**src/rtl/hardwired_sequencer.sv**
```systemverilog
// ============================================================================
// Module   : hardwired_sequencer
// Purpose  : Timing-state control unit for the 16-bit accumulator CPU.
// Revision : 1.0 - initial release
// ============================================================================
`default_nettype none

module hardwired_sequencer #(
   parameter int DATA_WIDTH = 16,
   parameter int ADDR_WIDTH = 12
) (
   input  logic                  clk,
   input  logic                  reset,
   input  logic                  start,
   input  logic [DATA_WIDTH-1:0] ir,
   input  logic [DATA_WIDTH-1:0] ac,
   input  logic [DATA_WIDTH-1:0] dr,
   output logic [5:0]            ld,
   output logic [5:0]            inc,
   output logic [5:0]            clr,
   output logic [7:0]            x,
   output logic                  mem_read,
   output logic                  mem_write,
   output logic [1:0]            alu_op,
   output logic                  halted,
   output logic [3:0]            sc
);

   localparam int c_AR = 0;
   localparam int c_PC = 1;
   localparam int c_DR = 2;
   localparam int c_AC = 3;
   localparam int c_IR = 4;
   localparam int c_TR = 5;
   localparam logic [5:0] c_RESET_CLR = 6'b001010;

   localparam int c_X_AR  = 1;
   localparam int c_X_PC  = 2;
   localparam int c_X_DR  = 3;
   localparam int c_X_AC  = 4;
   localparam int c_X_IR  = 5;
   localparam int c_X_MEM = 7;

   typedef enum logic [3:0] {
      T0 = 4'd0,
      T1 = 4'd1,
      T2 = 4'd2,
      T3 = 4'd3,
      T4 = 4'd4,
      T5 = 4'd5,
      T6 = 4'd6
   } t_state;

   t_state r_sc, w_sc_next;
   logic   r_i, w_i_next;
   logic   r_s, w_s_next;

   logic [5:0] w_ld, w_inc, w_clr;
   logic [7:0] w_x;
   logic       w_rd, w_wr;
   logic [1:0] w_alu;
   logic [2:0] w_d;
   logic       w_skip;
   logic       w_unused;

   assign w_d      = ir[ADDR_WIDTH+2:ADDR_WIDTH];
   assign w_unused = &{1'b0, ir[ADDR_WIDTH-2:8], ir[6:5], ir[1]};
   // Skip tests look at AC as it stands in T3, before CLA/INC land.
   assign w_skip   = (ir[4] & ~ac[DATA_WIDTH-1]) |
                     (ir[3] &  ac[DATA_WIDTH-1]) |
                     (ir[2] & (ac == '0));

   always_ff @(posedge clk) begin
      if (!reset) begin
         r_sc <= T0;
         r_i  <= 1'b0;
         r_s  <= 1'b1;
      end else if (!r_s) begin
         r_sc <= T0;
         if (start) begin
            r_s <= 1'b1;
         end
      end else begin
         r_sc <= w_sc_next;
         r_i  <= w_i_next;
         r_s  <= w_s_next;
      end
   end

   always_comb begin
      w_ld      = '0;
      w_inc     = '0;
      w_clr     = '0;
      w_x       = '0;
      w_rd      = 1'b0;
      w_wr      = 1'b0;
      w_alu     = 2'b00;
      w_sc_next = T0;
      w_i_next  = r_i;
      w_s_next  = r_s;
      if (r_s) begin
         case (r_sc)
            T0: begin
               w_x[c_X_PC] = 1'b1;
               w_ld[c_AR]  = 1'b1;
               w_sc_next   = T1;
            end
            T1: begin
               w_rd         = 1'b1;
               w_x[c_X_MEM] = 1'b1;
               w_ld[c_IR]   = 1'b1;
               w_inc[c_PC]  = 1'b1;
               w_sc_next    = T2;
            end
            T2: begin
               w_x[c_X_IR] = 1'b1;
               w_ld[c_AR]  = 1'b1;
               w_i_next    = ir[DATA_WIDTH-1];
               w_sc_next   = T3;
            end
            T3: begin
               if (w_d == 3'd7) begin
                  if (!r_i) begin
                     w_clr[c_AC] = ir[11];
                     w_inc[c_AC] = ir[7] & ~ir[11];
                     w_inc[c_PC] = w_skip;
                     if (ir[0]) begin
                        w_s_next = 1'b0;
                     end
                  end
                  w_sc_next = T0;
               end else begin
                  if (r_i) begin
                     w_rd         = 1'b1;
                     w_x[c_X_MEM] = 1'b1;
                     w_ld[c_AR]   = 1'b1;
                  end
                  w_sc_next = T4;
               end
            end
            T4: begin
               case (w_d)
                  3'd0, 3'd1, 3'd2, 3'd6: begin
                     w_rd         = 1'b1;
                     w_x[c_X_MEM] = 1'b1;
                     w_ld[c_DR]   = 1'b1;
                     w_sc_next    = T5;
                  end
                  3'd3: begin
                     w_x[c_X_AC] = 1'b1;
                     w_wr        = 1'b1;
                  end
                  3'd4: begin
                     w_x[c_X_AR] = 1'b1;
                     w_ld[c_PC]  = 1'b1;
                  end
                  3'd5: begin
                     w_x[c_X_PC] = 1'b1;
                     w_wr        = 1'b1;
                     w_inc[c_AR] = 1'b1;
                     w_sc_next   = T5;
                  end
                  default: w_sc_next = T0;
               endcase
            end
            T5: begin
               case (w_d)
                  3'd0: begin
                     w_ld[c_AC] = 1'b1;
                     w_alu      = 2'b01;
                  end
                  3'd1: begin
                     w_ld[c_AC] = 1'b1;
                     w_alu      = 2'b10;
                  end
                  3'd2: begin
                     w_ld[c_AC] = 1'b1;
                     w_alu      = 2'b00;
                  end
                  3'd5: begin
                     w_x[c_X_AR] = 1'b1;
                     w_ld[c_PC]  = 1'b1;
                  end
                  3'd6: begin
                     w_inc[c_DR] = 1'b1;
                     w_sc_next   = T6;
                  end
                  default: w_sc_next = T0;
               endcase
            end
            T6: begin
               if (w_d == 3'd6) begin
                  w_x[c_X_DR] = 1'b1;
                  w_wr        = 1'b1;
                  w_inc[c_PC] = (dr == '0);
               end
            end
            default: w_sc_next = T0;
         endcase
      end
      // TR is never driven by this instruction set but keeps its slot.
      w_ld[c_TR] = 1'b0;
   end

   assign ld        = reset ? w_ld  : '0;
   assign inc       = reset ? w_inc : '0;
   assign clr       = reset ? w_clr : c_RESET_CLR;
   assign x         = reset ? w_x   : '0;
   assign mem_read  = reset & w_rd;
   assign mem_write = reset & w_wr;
   assign alu_op    = reset ? w_alu : 2'b00;
   assign halted    = reset & ~r_s;
   assign sc        = reset ? 4'(r_sc) : 4'd0;

endmodule

`default_nettype wire
```
**config.mk**
```make
export PLATFORM = ihp-sg13g2
export DESIGN_NAME = hardwired_sequencer
export DESIGN_NICKNAME = d
export VERILOG_FILES = /design/src/rtl/hardwired_sequencer.sv
export SDC_FILE = /design/constraint.sdc
export NUM_CORES = 1
export LEC_CHECK = 0
export ABC_AREA = 1
export ABC_CLOCK_PERIOD_IN_PS = 800
export BUFFER_PORTS_ARGS = -buffer_cell sg13g2_buf_2
export CORE_MARGIN = 25
export CORE_UTILIZATION = 30
export CTS_BUF_LIST = sg13g2_buf_16
export DETAILED_ROUTE_END_ITERATION = 8
export GPL_TIMING_DRIVEN = 0
export PLACE_DENSITY = 0.75
export SYNTH_ARGS = -nofsm -noshare
export SYNTH_HDL_FRONTEND = slang
export SYNTH_SLANG_ARGS = --single-unit
```
**constraint.sdc**
```tcl
create_clock -name clk -period 0.8 [get_ports clk]
set_clock_uncertainty 0.1 [all_clocks]
set_input_delay 0.08 -clock clk [delete_from_list [all_inputs] [get_ports clk]]
set_output_delay 0.08 -clock clk [all_outputs]
set_load 0.01 [all_outputs]
```
[Word-level counts from Yosys, hierarchy flattened]
Cells that the tools add are included.
Word-level totals
  register bits: 6
Cells by class
  mux-type cells: 57
  bitwise operators: 12
  reduce and logical (&&, ||, !) cells: 11
  equal/unequal tests: 13
Operator list (number)
  $mux W1: 35
  $logic_not A16 Y1: 2
  $pmux W3 S6: 1
  $mux W4: 4
  $mux W5: 3
  $eq A3 B3 Y1 const B: 4
  $eq A4 B3 Y1 const B: 3
  $mux W3: 3
  $eq A4 B2 Y1 const B: 2
  $mux W8: 1
  $pmux W1 S2: 4
  $and A1 B1 Y1: 7
  $eq A3 B2 Y1 const B: 2
  $mux W2: 3
  $pmux W1 S3: 2
  $reduce_or A5 Y1: 1
  $eq A4 B1 Y1 const B: 1
  $logic_not A4 Y1: 1
  $pmux W2 S2: 1
  $reduce_and A2 Y1: 2
  $reduce_or A2 Y1: 2
  $reduce_or A4 Y1: 1
  $eq A3 B1 Y1 const B: 1
  $logic_not A3 Y1: 1
  3 further kinds: 6

[Longest topological paths before layout]
Gate-level depths: netlist of the first run.
  depth after elaboration: 9
  depth in mapped cells: 8
  gate-level depth less buffers: 8

[Worst setup path before layout of the first run]
OpenSTA, ideal clock, no wires.
  path kind: register to output
  start: register r_sc[1]
  end: output x[7]
  cell stages (with the launch flop): 8
  path buffers: 1
  data required time: 0.620 ns
  path slack: -0.172 ns
  arrival time: 0.792 ns
  path through: dfrbpq_1 inv_4 nor3_2 inv_1 a21oi_2 nand2_1 a21oi_1 buf_1
Between the ends
  cells in the longest elaborated chain, start to end: 4
Ends and longest elaborated chain
  from (decl): RTL line 54  | t_state r_sc, w_sc_next;
  from (signal assigned): RTL line 84  | r_sc <= w_sc_next;
  $eq A4 B3 Y1, or another cell as far along: RTL line 102  | case (r_sc)
  $pmux W1 S3 (*): RTL line 102
  $mux W1 (*): RTL line 101  | if (r_s) begin
  $mux W8 (*): RTL line 208  | assign x = reset ? w_x : '0;
  to (decl): RTL line 21  | output logic [7:0] x,
Every way passes the cells marked *; elsewhere a longest branch is shown, timed or not.

[Worst setup path after layout of the first run]
  start: register r_sc[0]
  end: output mem_write
Between the ends
  cells in the longest elaborated chain, start to end: 4
Ends and longest elaborated chain
  $eq A4 B3 Y1: RTL line 102
  $pmux W1 S2 (*): RTL line 102
  $mux W1 (*): RTL line 101
  $and A1 B1 Y1 (*): RTL line 210  | assign mem_write = reset & w_wr;
  to (decl): RTL line 23  | output logic mem_write,
Marked as above.

==> reports/results.tsv, run 1 <==
metric	value	unit
area enclosed by the die boundary	13500	sq um
synthesis warning total	1	
commonest non-fill, non-tap cell in the layout	buf_2	
hold_sp	ir[0]	
Power Density	526	nW/um^2
biggest area contributors in the synthesized netlist	dfrbpq_1 (19%), nor2_1 (17%), nand2_1 (13%), inv_1 (7.0%), buf_1 (6.6%)	
leakage power	124	nW
Worst setup SP type	flop	
CP Buf/Inv Count	4	
cell accounting for the most synthesized area	dfrbpq_1	
number of placed instances, taps included	220	
r2r endpoint	r_sc[0]	
number of DRC violations after detailed routing	0	
Tmin final	1140	ps
net count reported at finish	310	
Hold/Removal Path Class	input port to flop	
wirelength, routed	5.69	mm
setup repair after global routing missed its margin	true	
endpoint of the worst hold path	r_s	
final standard cell count with taps included and fillers excluded	258	
number of max-capacitance violations reported	0	
grt total ovfl	0	
initial antenna violation count	0	
Setup Total Neg Slack	-6310	ps
final antenna-violating net count	0	
Total GRT Usage	5.44	%
die height	116	um
post-placement setup slack	-271	ps
number of distinct standard cells referenced by the synthesized netlist	25	
global-route wire length before repair	8.01	mm
largest net degree at the start of global routing	8	
Starting DRT DRC Count	83	
number of filler instances in the final layout	221	
area of the core	4230	sq um
worst endpoint required time	620	ps
clock latency reported for the late side of the worst-skew pair	120	ps
maximum level of the CTS H-tree	1	
vias in the first global route	1097	
Max VDD drop	16000	uV
worst hold path stage count	2	
number of synthesized register bits	5	
count of mapped cells out of synthesis	137	
floorplan row count	17	
Routed WL per cell	22.1	um
GP Congestion	0.550	
Synth Cell Area	1320	sq um
number of hold buffers added after CTS	0	
Worst Setup End Kind	primary output	
DR vias	1176	
clock transition at the registers of the reported paths	20	ps
number of cell instances on the worst register-to-register path	7	
failing checks	setup timing	
Design Power	1.38	mW
crit path setup slack, layout	-338	ps
cell type of the slowest stage on the worst timing path	dfrbpq_2	
fraction of layout instances using a drive strength above 1	48.1	%
synthesized area per cell	9.63	sq um
Worst slew margin	89.8	%
tapcells inserted	0	
cell mode on critical path	nand3_1	
maximum fanout along the worst path	7	
final setup violating endpoints	26	
area grow syn2layout	98.9	%
Critical Path AT	960	ps
transition time at the pin with the least slew margin	256	ps
Starting Density	31.2	%
Max Clock Freq	879	MHz
most frequent cells in the layout	buf_2 (73), buf_1 (40), nor2_1 (25)	
classification of the worst setup path	flop to primary output	
origin of the critical flop-to-flop path	r_sc[0]	
status	finished with violations	
largest stage delay on the critical path	190	ps
CTS tree	done	
final hold violations	0	
CTS buffer count	3	
number of max-slew violations in the final report	0	
category of cells accounting for the largest share of critical-path delay	simple AND/OR/NAND/NOR gates	
root buffer selected by CTS	buf_16	
width of the die	116	um
max-fanout violation count	0	
number of buffer cells added on primary ports	69	
dpl hpwl	4.24	mm
number of sinks on the clock net	5	
average vias per placed instance	4.56	
1st-pass router iterations	4	
sequential fraction of the synthesis area	18.6	%
count of antenna diodes in the layout	0	
final cycle utilization of the critical path	142	%
total I/O pin count	86	
setup slack of the most critical reg-to-reg path	-260	ps
number of buffers on the longest clock path	2	
critical path, cell by cell	inv_4 > nand3_1 > buf_1 > inv_2 > nand4_1 > nand3_1 > buf_2	
fraction of post-synthesis cell area in the top cell type by area	18.6	%
## kinds of logic (layout without fill, tap and decap cells)
kind of cell,after synthesis,after routing,share of synthesized area (%)
and+or+nand+nor,82,82,52.3
buffers and inverters,35,143,18.3
AOI/OAI and AO/OA,13,13,9.76
DFF,5,5,18.6
other,2,15,1.10
## where the power goes
part | internal [mW] | total [mW] | switching, mW
Combinational | 0.171 | 0.349 | 0.178
Clock | 0.547 | 0.660 | 0.113
Sequential | 0.357 | 0.371 | 0.0138
## cells in the mapped netlist, drive strengths merged
cell / count
a21oi: 10
tiehi: 1
tielo: 1
buf: 12
nor3: 9
nand4: 1
nand2: 24
a21o: 1
nand2b: 1
o21ai: 1
dfrbpq: 5
and2: 1
nand3: 9
nor2b: 2
inv: 23
nor4: 2
a22oi: 1
nor2: 33
## through the flow
stage | instance area [sq um] | utilization (%) | hold slack [ps]
final | 2620 | 62.1 | 8.27
after global routing | 2620 | 62.1 | 13.8
after CTS | 2520 | 59.6 | 2.90
after detailed placement | 2070 | 49.1 | 127
after global placement | 2070 | 48.9 | 132
after floorplan | 1440 | - | 53.7
## timing repair
| action | in CTS | in global routing |
|---|---|---|
| hold endpoints to repair | 0 | 0 |
| setup endpoints to repair | 25 | 26 |
| resized for setup | 21 | 11 |
| setup buffers | 25 | 11 |
| cloned | 0 | 0 |
| pin swaps | 12 | 18 |
## routing by layer
layer	vias up	global-route usage, %	wire [um]
Metal1	647	-	-
Metal2	501	14.5	3270
Metal5	-	0	0
Metal4	0	0	130
Metal3	28	8.03	2290
## how the worst max path moves through the flow
stage,start,end,slack [ps],cells after the start
after floorplan,r_sc[1],x[7],-100,6
after global placement,r_sc[1],x[7],-210,7
after detailed placement,r_s,alu_op[1],-270,6
after CTS,r_sc[1],x[7],-300,7
after global routing,r_sc[0],inc[1],-430,8
final,r_sc[0],mem_write,-340,7
## registers in the layout (all words and copies together) (netlist names)
name and cells:
r_sc 3, r_i 1, r_s 1
## layout make-up
cell class,count,area (sq um),area share [%]
sequential,5,252,9.61
clock inverter,1,5.44,0.207
multi-input combinational,95,936,35.7
buffer,12,90.7,3.46
tie,15,109,4.15
inverter,23,161,6.15
timing repair buffer,104,933,35.5
clock buffer,3,136,5.19
(Power assumes the default switching activity.)
==> run 2: changes to the inputs <==
--- a/config.mk
+++ b/config.mk
@@ -13,7 +13,7 @@
 export CTS_BUF_LIST = sg13g2_buf_16
 export DETAILED_ROUTE_END_ITERATION = 8
 export GPL_TIMING_DRIVEN = 0
-export PLACE_DENSITY = 0.75
+export PLACE_DENSITY = 0.72
 export SYNTH_ARGS = -nofsm -noshare
 export SYNTH_HDL_FRONTEND = slang
 export SYNTH_SLANG_ARGS = --single-unit
==> run 2 against run 1 <==
Combinational power fell by 8.6%; maximum frequency increased by 0.45%; flip-flop and latch count is the same; first-iteration DRC count is 2.4% lower; cell area fell by 4.4%; register-to-register slack got worse by 40 ps; the flow still finishes with violations (setup timing); worst setup slack improved by 5.1 ps; die area stayed put; critical path type unchanged; wire length shrank 6.6%; final cell count is 3.1% lower; sequential power barely moved; critical endpoint is now x[7].
==> reports/results.tsv, run 2 (synthesis gave the netlist of run 1 again) <==
metric	value	unit	change
count of antenna diodes in the layout	0		unchanged
Max VDD drop	8330	uV	was 16,000 uV
number of sinks on the clock net	5		unchanged
DR vias	1141		was 1,176
failing checks	setup timing		unchanged
vias in the first global route	1078		was 1,097
Worst Setup End Kind	primary output		unchanged
classification of the worst setup path	flop to primary output		unchanged
dpl hpwl	4.29	mm	was 4.24 mm
Critical Path AT	950	ps	was 960 ps
final cycle utilization of the critical path	142	%	about the same
final setup violating endpoints	26		unchanged
register with the highest flop count	r_sc		unchanged
Routed WL per cell	21.3	um	was 22.1 um
number of flip-flops in the largest register	3		unchanged
hold_ws	13.6	ps	was 8.27 ps
die height	116	um	unchanged
clock latency reported for the late side of the worst-skew pair	120	ps	about the same
largest registers	r_sc: 3 flops, r_i: 1 flops, r_s: 1 flops		unchanged
leakage power	124	nW	about the same
root buffer selected by CTS	buf_16		unchanged
hold_sp	ir[0]		unchanged
Max Clock Freq	883	MHz	was 879 MHz
number of max-slew violations in the final report	0		unchanged
1st-pass router iterations	4		unchanged
number of max-capacitance violations reported	0		unchanged
width of the die	116	um	unchanged
origin of the critical flop-to-flop path	r_sc[0]		unchanged
Design Power	1.35	mW	was 1.38 mW
Tmin final	1130	ps	was 1140 ps
number of hold buffers added after CTS	0		unchanged
CTS tree	done		unchanged
wirelength, routed	5.32	mm	was 5.69 mm
setup repair after global routing missed its margin	true		unchanged
maximum level of the CTS H-tree	1		unchanged
Starting DRT DRC Count	81		was 83
area grow syn2layout	90.2	%	was 98.9%
number of buffer cells added on primary ports	69		unchanged
grt total ovfl	0		unchanged
CP Buf/Inv Count	3		was 4
total I/O pin count	86		unchanged
crit path setup slack, layout	-333	ps	was -338 ps
fraction of layout instances using a drive strength above 1	45.6	%	was 48.1%
maximum fanout along the worst path	8		was 7
GP Congestion	0.564		was 0.550
global-route wire length before repair	7.86	mm	was 8.01 mm
cell type of the slowest stage on the worst timing path	dfrbpq_2		unchanged
CTS buffer count	3		unchanged
Worst slew margin	89.5	%	was 89.8%
Hold/Removal Path Class	input port to flop		unchanged
most frequent cells in the layout	buf_2 (71), buf_1 (34), nor2_1 (25)		was buf_2 (73), buf_1 (40), nor2_1 (25)
average vias per placed instance	4.56		about the same
area enclosed by the die boundary	13500	sq um	unchanged
area of the core	4230	sq um	unchanged
launching element of the worst setup path	r_sc[0]		unchanged
tapcells inserted	0		unchanged
largest stage delay on the critical path	190	ps	about the same
number of DRC violations after detailed routing	0		unchanged
Worst setup SP type	flop		unchanged
status	finished with violations		unchanged
final antenna-violating net count	0		unchanged
Starting Density	31.2	%	unchanged
max-fanout violation count	0		unchanged
transition time at the pin with the least slew margin	262	ps	was 256 ps
net count reported at finish	302		was 310
final hold violations	0		unchanged
initial antenna violation count	0		unchanged
category of cells accounting for the largest share of critical-path delay	simple AND/OR/NAND/NOR gates		unchanged
critical path, cell by cell	inv_4 > nand3_1 > nor3_2 > nor2_2 > a21oi_2 > buf_2 > buf_8		was inv_4 > nand3_1 > buf_1 > inv_2 > nand4_1 > nand3_1 > buf_2
number of buffers on the longest clock path	2		unchanged
Power Density	538	nW/um^2	was 526 nW/um^2
clock transition at the registers of the reported paths	20	ps	about the same
commonest non-fill, non-tap cell in the layout	buf_2		unchanged
largest net degree at the start of global routing	9		was 8
Total GRT Usage	5.31	%	was 5.44%
floorplan row count	17		unchanged
worst endpoint required time	620	ps	about the same
[run 2: cell types whose count changed in the layout (fill, tap and decap cells not counted)]
cell,previous run,this run
a21oi_1,4,5
inv_1,14,16
nor3_2,8,5
buf_1,40,34
a21oi_2,6,5
inv_2,5,3
nor3_1,1,4
buf_2,73,71
nor4_2,2,0
nor4_1,0,2
[run 2: worst paths after layout]
path	slack [ps]	to	cells past startpoint
hold reg to reg	250	r_i	2
setup / recovery	-330	x[7]	7
setup reg to reg	-300	r_sc[2]	9
hold / removal	10	r_s	2
[run 2: cell type report]
type                    instances  area, sq um
flip-flops and latches          5          252
fillers                       253         1720
plain buffers                  12         90.7
clock inverters                 1         5.44
multi-input cells              95          887
clock buffers                   3          136
repair buffers                 96          871
inverters                      23          158
tie cells                      15          109
[run 2: per-layer routing]
metal	GRT usage, %	up-vias	wire [um]
Metal5	0	-	0
Metal2	14.6	462	2950
Metal3	7.49	46	2100
Metal4	0	0	267
Metal1	-	633	-
[run 2: power by group]
part	internal [mW]	switching (mW)
logic	0.159	0.160
clock network	0.547	0.113
registers	0.357	0.0138
[run 2: timing repair]
action                     in CTS  in global routing
gates resized for setup        13                  9
cloned                          0                  0
hold endpoints to repair        0                  0
setup buffers                  29                  4
setup endpoints to repair      25                 26
pin swaps                       9                  7
[run 2: stage by stage]
| step | instance area (sq um) | setup TNS, ps | worst slack, ps | std cells | utilization (%) |
|---|---|---|---|---|---|
| final | 2510 | -6160 | -333 | 250 | 59.4 |
| after global routing | 2510 | -7820 | -400 | 250 | 59.4 |
| after CTS | 2480 | -5520 | -292 | 250 | 58.6 |
| after detailed placement | 2070 | -3410 | -260 | 220 | 49.1 |
| after global placement | 2070 | -2460 | -207 | 219 | 48.9 |
| after floorplan | 1440 | -167 | -95.6 | 150 | - |
==> run 3: changes to the inputs <==
--- a/config.mk
+++ b/config.mk
@@ -5,15 +5,13 @@
 export SDC_FILE = /design/constraint.sdc
 export NUM_CORES = 1
 export LEC_CHECK = 0
-export ABC_AREA = 1
-export ABC_CLOCK_PERIOD_IN_PS = 800
 export BUFFER_PORTS_ARGS = -buffer_cell sg13g2_buf_2
 export CORE_MARGIN = 25
 export CORE_UTILIZATION = 30
 export CTS_BUF_LIST = sg13g2_buf_16
 export DETAILED_ROUTE_END_ITERATION = 8
 export GPL_TIMING_DRIVEN = 0
-export PLACE_DENSITY = 0.72
+export PLACE_DENSITY = 0.71
 export SYNTH_ARGS = -nofsm -noshare
 export SYNTH_HDL_FRONTEND = slang
 export SYNTH_SLANG_ARGS = --single-unit
==> run 3 against run 2 <==
The run still ends with setup timing unresolved; flip-flop and latch count unchanged; synthesized area is 2.9% higher; utilization increased by 7.6 points; total power grew 9.7%; largest power group unchanged.
==> reports/results.tsv, run 3 <==
metric	value	unit	change
CTS buffer count	3		unchanged
fraction of layout instances using a drive strength above 1	53.1	%	was 45.6%
largest registers	r_sc: 3 flops, r_i: 1 flops, r_s: 1 flops		unchanged
synthesized area per cell	11.1	sq um	was 9.63 sq um
register with the highest flop count	r_sc		unchanged
number of buffer cells added on primary ports	67		was 69
largest net degree at the start of global routing	9		unchanged
count of mapped cells out of synthesis	122		was 137
largest stage delay on the critical path	250	ps	was 190 ps
count of antenna diodes in the layout	0		unchanged
clock transition at the registers of the reported paths	20	ps	about the same
classification of the worst setup path	flop to primary output		unchanged
final hold violations	0		unchanged
Post-synth top flop	dfrbpq_1		unchanged
area grow syn2layout	111	%	was 90.2%
maximum level of the CTS H-tree	1		unchanged
Worst setup SP type	flop		unchanged
DR vias	1188		was 1,141
Starting DRT DRC Count	108		was 81
library cell with the highest instance count after synthesis	inv_1		was nor2_1
Tmin final	1210	ps	was 1130 ps
sequential fraction of the synthesis area	18.0	%	was 18.6%
commonest non-fill, non-tap cell in the layout	buf_2		unchanged
Critical Path AT	1030	ps	was 950 ps
total I/O pin count	86		unchanged
cell type of the slowest stage on the worst timing path	or4_1		was dfrbpq_2
worst endpoint required time	620	ps	about the same
root buffer selected by CTS	buf_16		unchanged
area enclosed by the die boundary	13700	sq um	was 13,500 sq um
synthesis warning total	1		unchanged
Worst Setup End Kind	primary output		unchanged
most frequent cells in the layout	buf_2 (73), buf_1 (32), inv_1 (13)		was buf_2 (71), buf_1 (34), nor2_1 (25)
biggest area contributors in the synthesized netlist	dfrbpq_1 (18%), nor4_1 (7.2%), buf_1 (7.0%), buf_16 (6.7%), nor2_1 (6.4%)		was dfrbpq_1 (19%), nor2_1 (17%), nand2_1 (13%), inv_1 (7.0%), buf_1 (6.6%)
dpl hpwl	4.55	mm	was 4.29 mm
number of DRC violations after detailed routing	0		unchanged
wirelength, routed	6.04	mm	was 5.32 mm
crit path setup slack, layout	-407	ps	was -333 ps
number of sinks on the clock net	5		unchanged
final cycle utilization of the critical path	151	%	was 142%
ranking of synthesized cells by instance count	inv_1 (15), buf_1 (13), nor2_1 (12)		was nor2_1 (31), nand2_1 (23), inv_1 (17)
Starting Density	31.7	%	was 31.2%
Synth Cell Area	1360	sq um	was 1320 sq um
setup repair after global routing missed its margin	true		unchanged
failing checks	setup timing		unchanged
vias in the first global route	1282		was 1,078
number of placed instances, taps included	208		was 220
hold_ws	8.32	ps	was 13.6 ps
maximum fanout along the worst path	5		was 8
average vias per placed instance	4.89		was 4.56
number of max-capacitance violations reported	0		unchanged
Power Density	516	nW/um^2	was 538 nW/um^2
cell accounting for the most synthesized area	dfrbpq_1		unchanged
number of flip-flops in the largest register	3		unchanged
floorplan row count	17		unchanged
grt total ovfl	0		unchanged
net count reported at finish	295		was 302
die height	117	um	was 116 um
final antenna-violating net count	0		unchanged
GP Congestion	0.593		was 0.564
status	finished with violations		unchanged
area of the core	4290	sq um	was 4230 sq um
final standard cell count with taps included and fillers excluded	243		was 250
number of distinct standard cells referenced by the synthesized netlist	30		was 25
1st-pass router iterations	4		unchanged
number of max-slew violations in the final report	0		unchanged
Hold/Removal Path Class	input port to flop		unchanged
max-fanout violation count	0		unchanged
initial antenna violation count	0		unchanged
post-placement setup slack	-500	ps	was -260 ps
CTS tree	done		unchanged
width of the die	117	um	was 116 um
critical path, cell by cell	buf_8 > nand3b_1 > or4_1 > buf_1 > o21ai_1 > buf_2		was inv_4 > nand3_1 > nor3_2 > nor2_2 > a21oi_2 > buf_2 > buf_8
leakage power	117	nW	was 124 nW
Routed WL per cell	24.9	um	was 21.3 um
fraction of post-synthesis cell area in the top cell type by area	18.0	%	was 18.6%
number of synthesized register bits	5		unchanged
Worst slew margin	93.4	%	was 89.5%
transition time at the pin with the least slew margin	165	ps	was 262 ps
Max Clock Freq	828	MHz	was 883 MHz
Max VDD drop	4710	uV	was 8330 uV
final setup violating endpoints	27		was 26
global-route wire length before repair	8.73	mm	was 7.86 mm
tapcells inserted	0		unchanged
clock latency reported for the late side of the worst-skew pair	120	ps	about the same
Total GRT Usage	5.77	%	was 5.31%
number of buffers on the longest clock path	2		unchanged
run 3: cell count changes after synthesis, sizes merged, moves of 4 or more:
cell / before / now
nand2: 24 / 9
a21oi: 10 / 6
o21ai: 1 / 7
nor2: 33 / 12
nor4: 2 / 9
nand2b: 1 / 6
buf: 12 / 18
nand3: 9 / 5
inv: 23 / 15
run 3: layer usage:
layer	share of wire [%]	wire, um	GRT usage (%)	vias to the layer above
Metal1	-	-	-	633
Metal2	54	3240	14.1	528
Metal3	44	2690	9.51	27
Metal4	2.0	118	0	0
Metal5	0	0	0	-
run 3: kinds of logic (layout without fill, tap and decap cells):
logic type	count (synthesis)	after routing	share of synthesized area, %
AND/OR/NAND/NOR	62	62	42.0
buffers and inverters	33	141	23.1
AO/OA/AOI/OAI	17	17	12.3
flip-flops	5	5	18.0
other	2	15	1.07
XOR/XNOR	2	2	2.14
multiplexers	1	1	1.34
run 3: what timing repair did:
item	4_1_cts	5_1_grt
endpoints found under the setup margin	27	29
pin swaps	14	16
endpoints found under the hold margin	0	0
setup buffers	28	17
hold buffers	0	0
gates resized for setup	40	22
run 3: through the flow:
step	cell area, sq um	total power, mW	utilization (%)	setup TNS (ps)
4_1_cts	2680	1.41	62.5	-6220
6_report	2870	1.48	66.9	-6990
2_1_floorplan	1530	0.531	-	-1590
5_1_grt	2870	1.54	66.9	-8290
3_5_place_dp	2180	0.663	50.9	-8560
3_3_place_gp	2140	0.653	49.9	-4150
run 3: cell type report:
cell class / instances / area (sq um)
inverter: 15 / 98.0
multi-input combinational: 82 / 933
fill: 218 / 1420
buffer: 16 / 212
sequential: 5 / 252
clock buffer: 3 / 136
timing repair buffer: 106 / 1120
tie: 15 / 109
clock inverter: 1 / 5.44
run 3: final timing paths:
check	start	end	slack, ps	cells after the start
worst max-delay path	r_sc[2]	clr[3]	-410	6
worst min-delay path	ir[0]	r_s	8	2
worst max register to register	r_sc[1]	r_sc[2]	-270	6
worst min register to register	r_sc[1]	r_sc[2]	300	2
run 3: critical path, delay by kind of cell, from the launching register on:
| family | cells | cell delay [ps] |
|---|---|---|
| buf+inv | 3 | 280 |
| simple gates | 2 | 370 |
| flops | 1 | 180 |
| compound gates | 1 | 80 |
run 3: report_power, final:
part | switching, mW | total [mW] | internal, mW
clock | 0.116 | 0.664 | 0.547
combinational | 0.188 | 0.454 | 0.265
sequential | 0.0115 | 0.364 | 0.352
total | 0.316 | 1.48 | 1.17
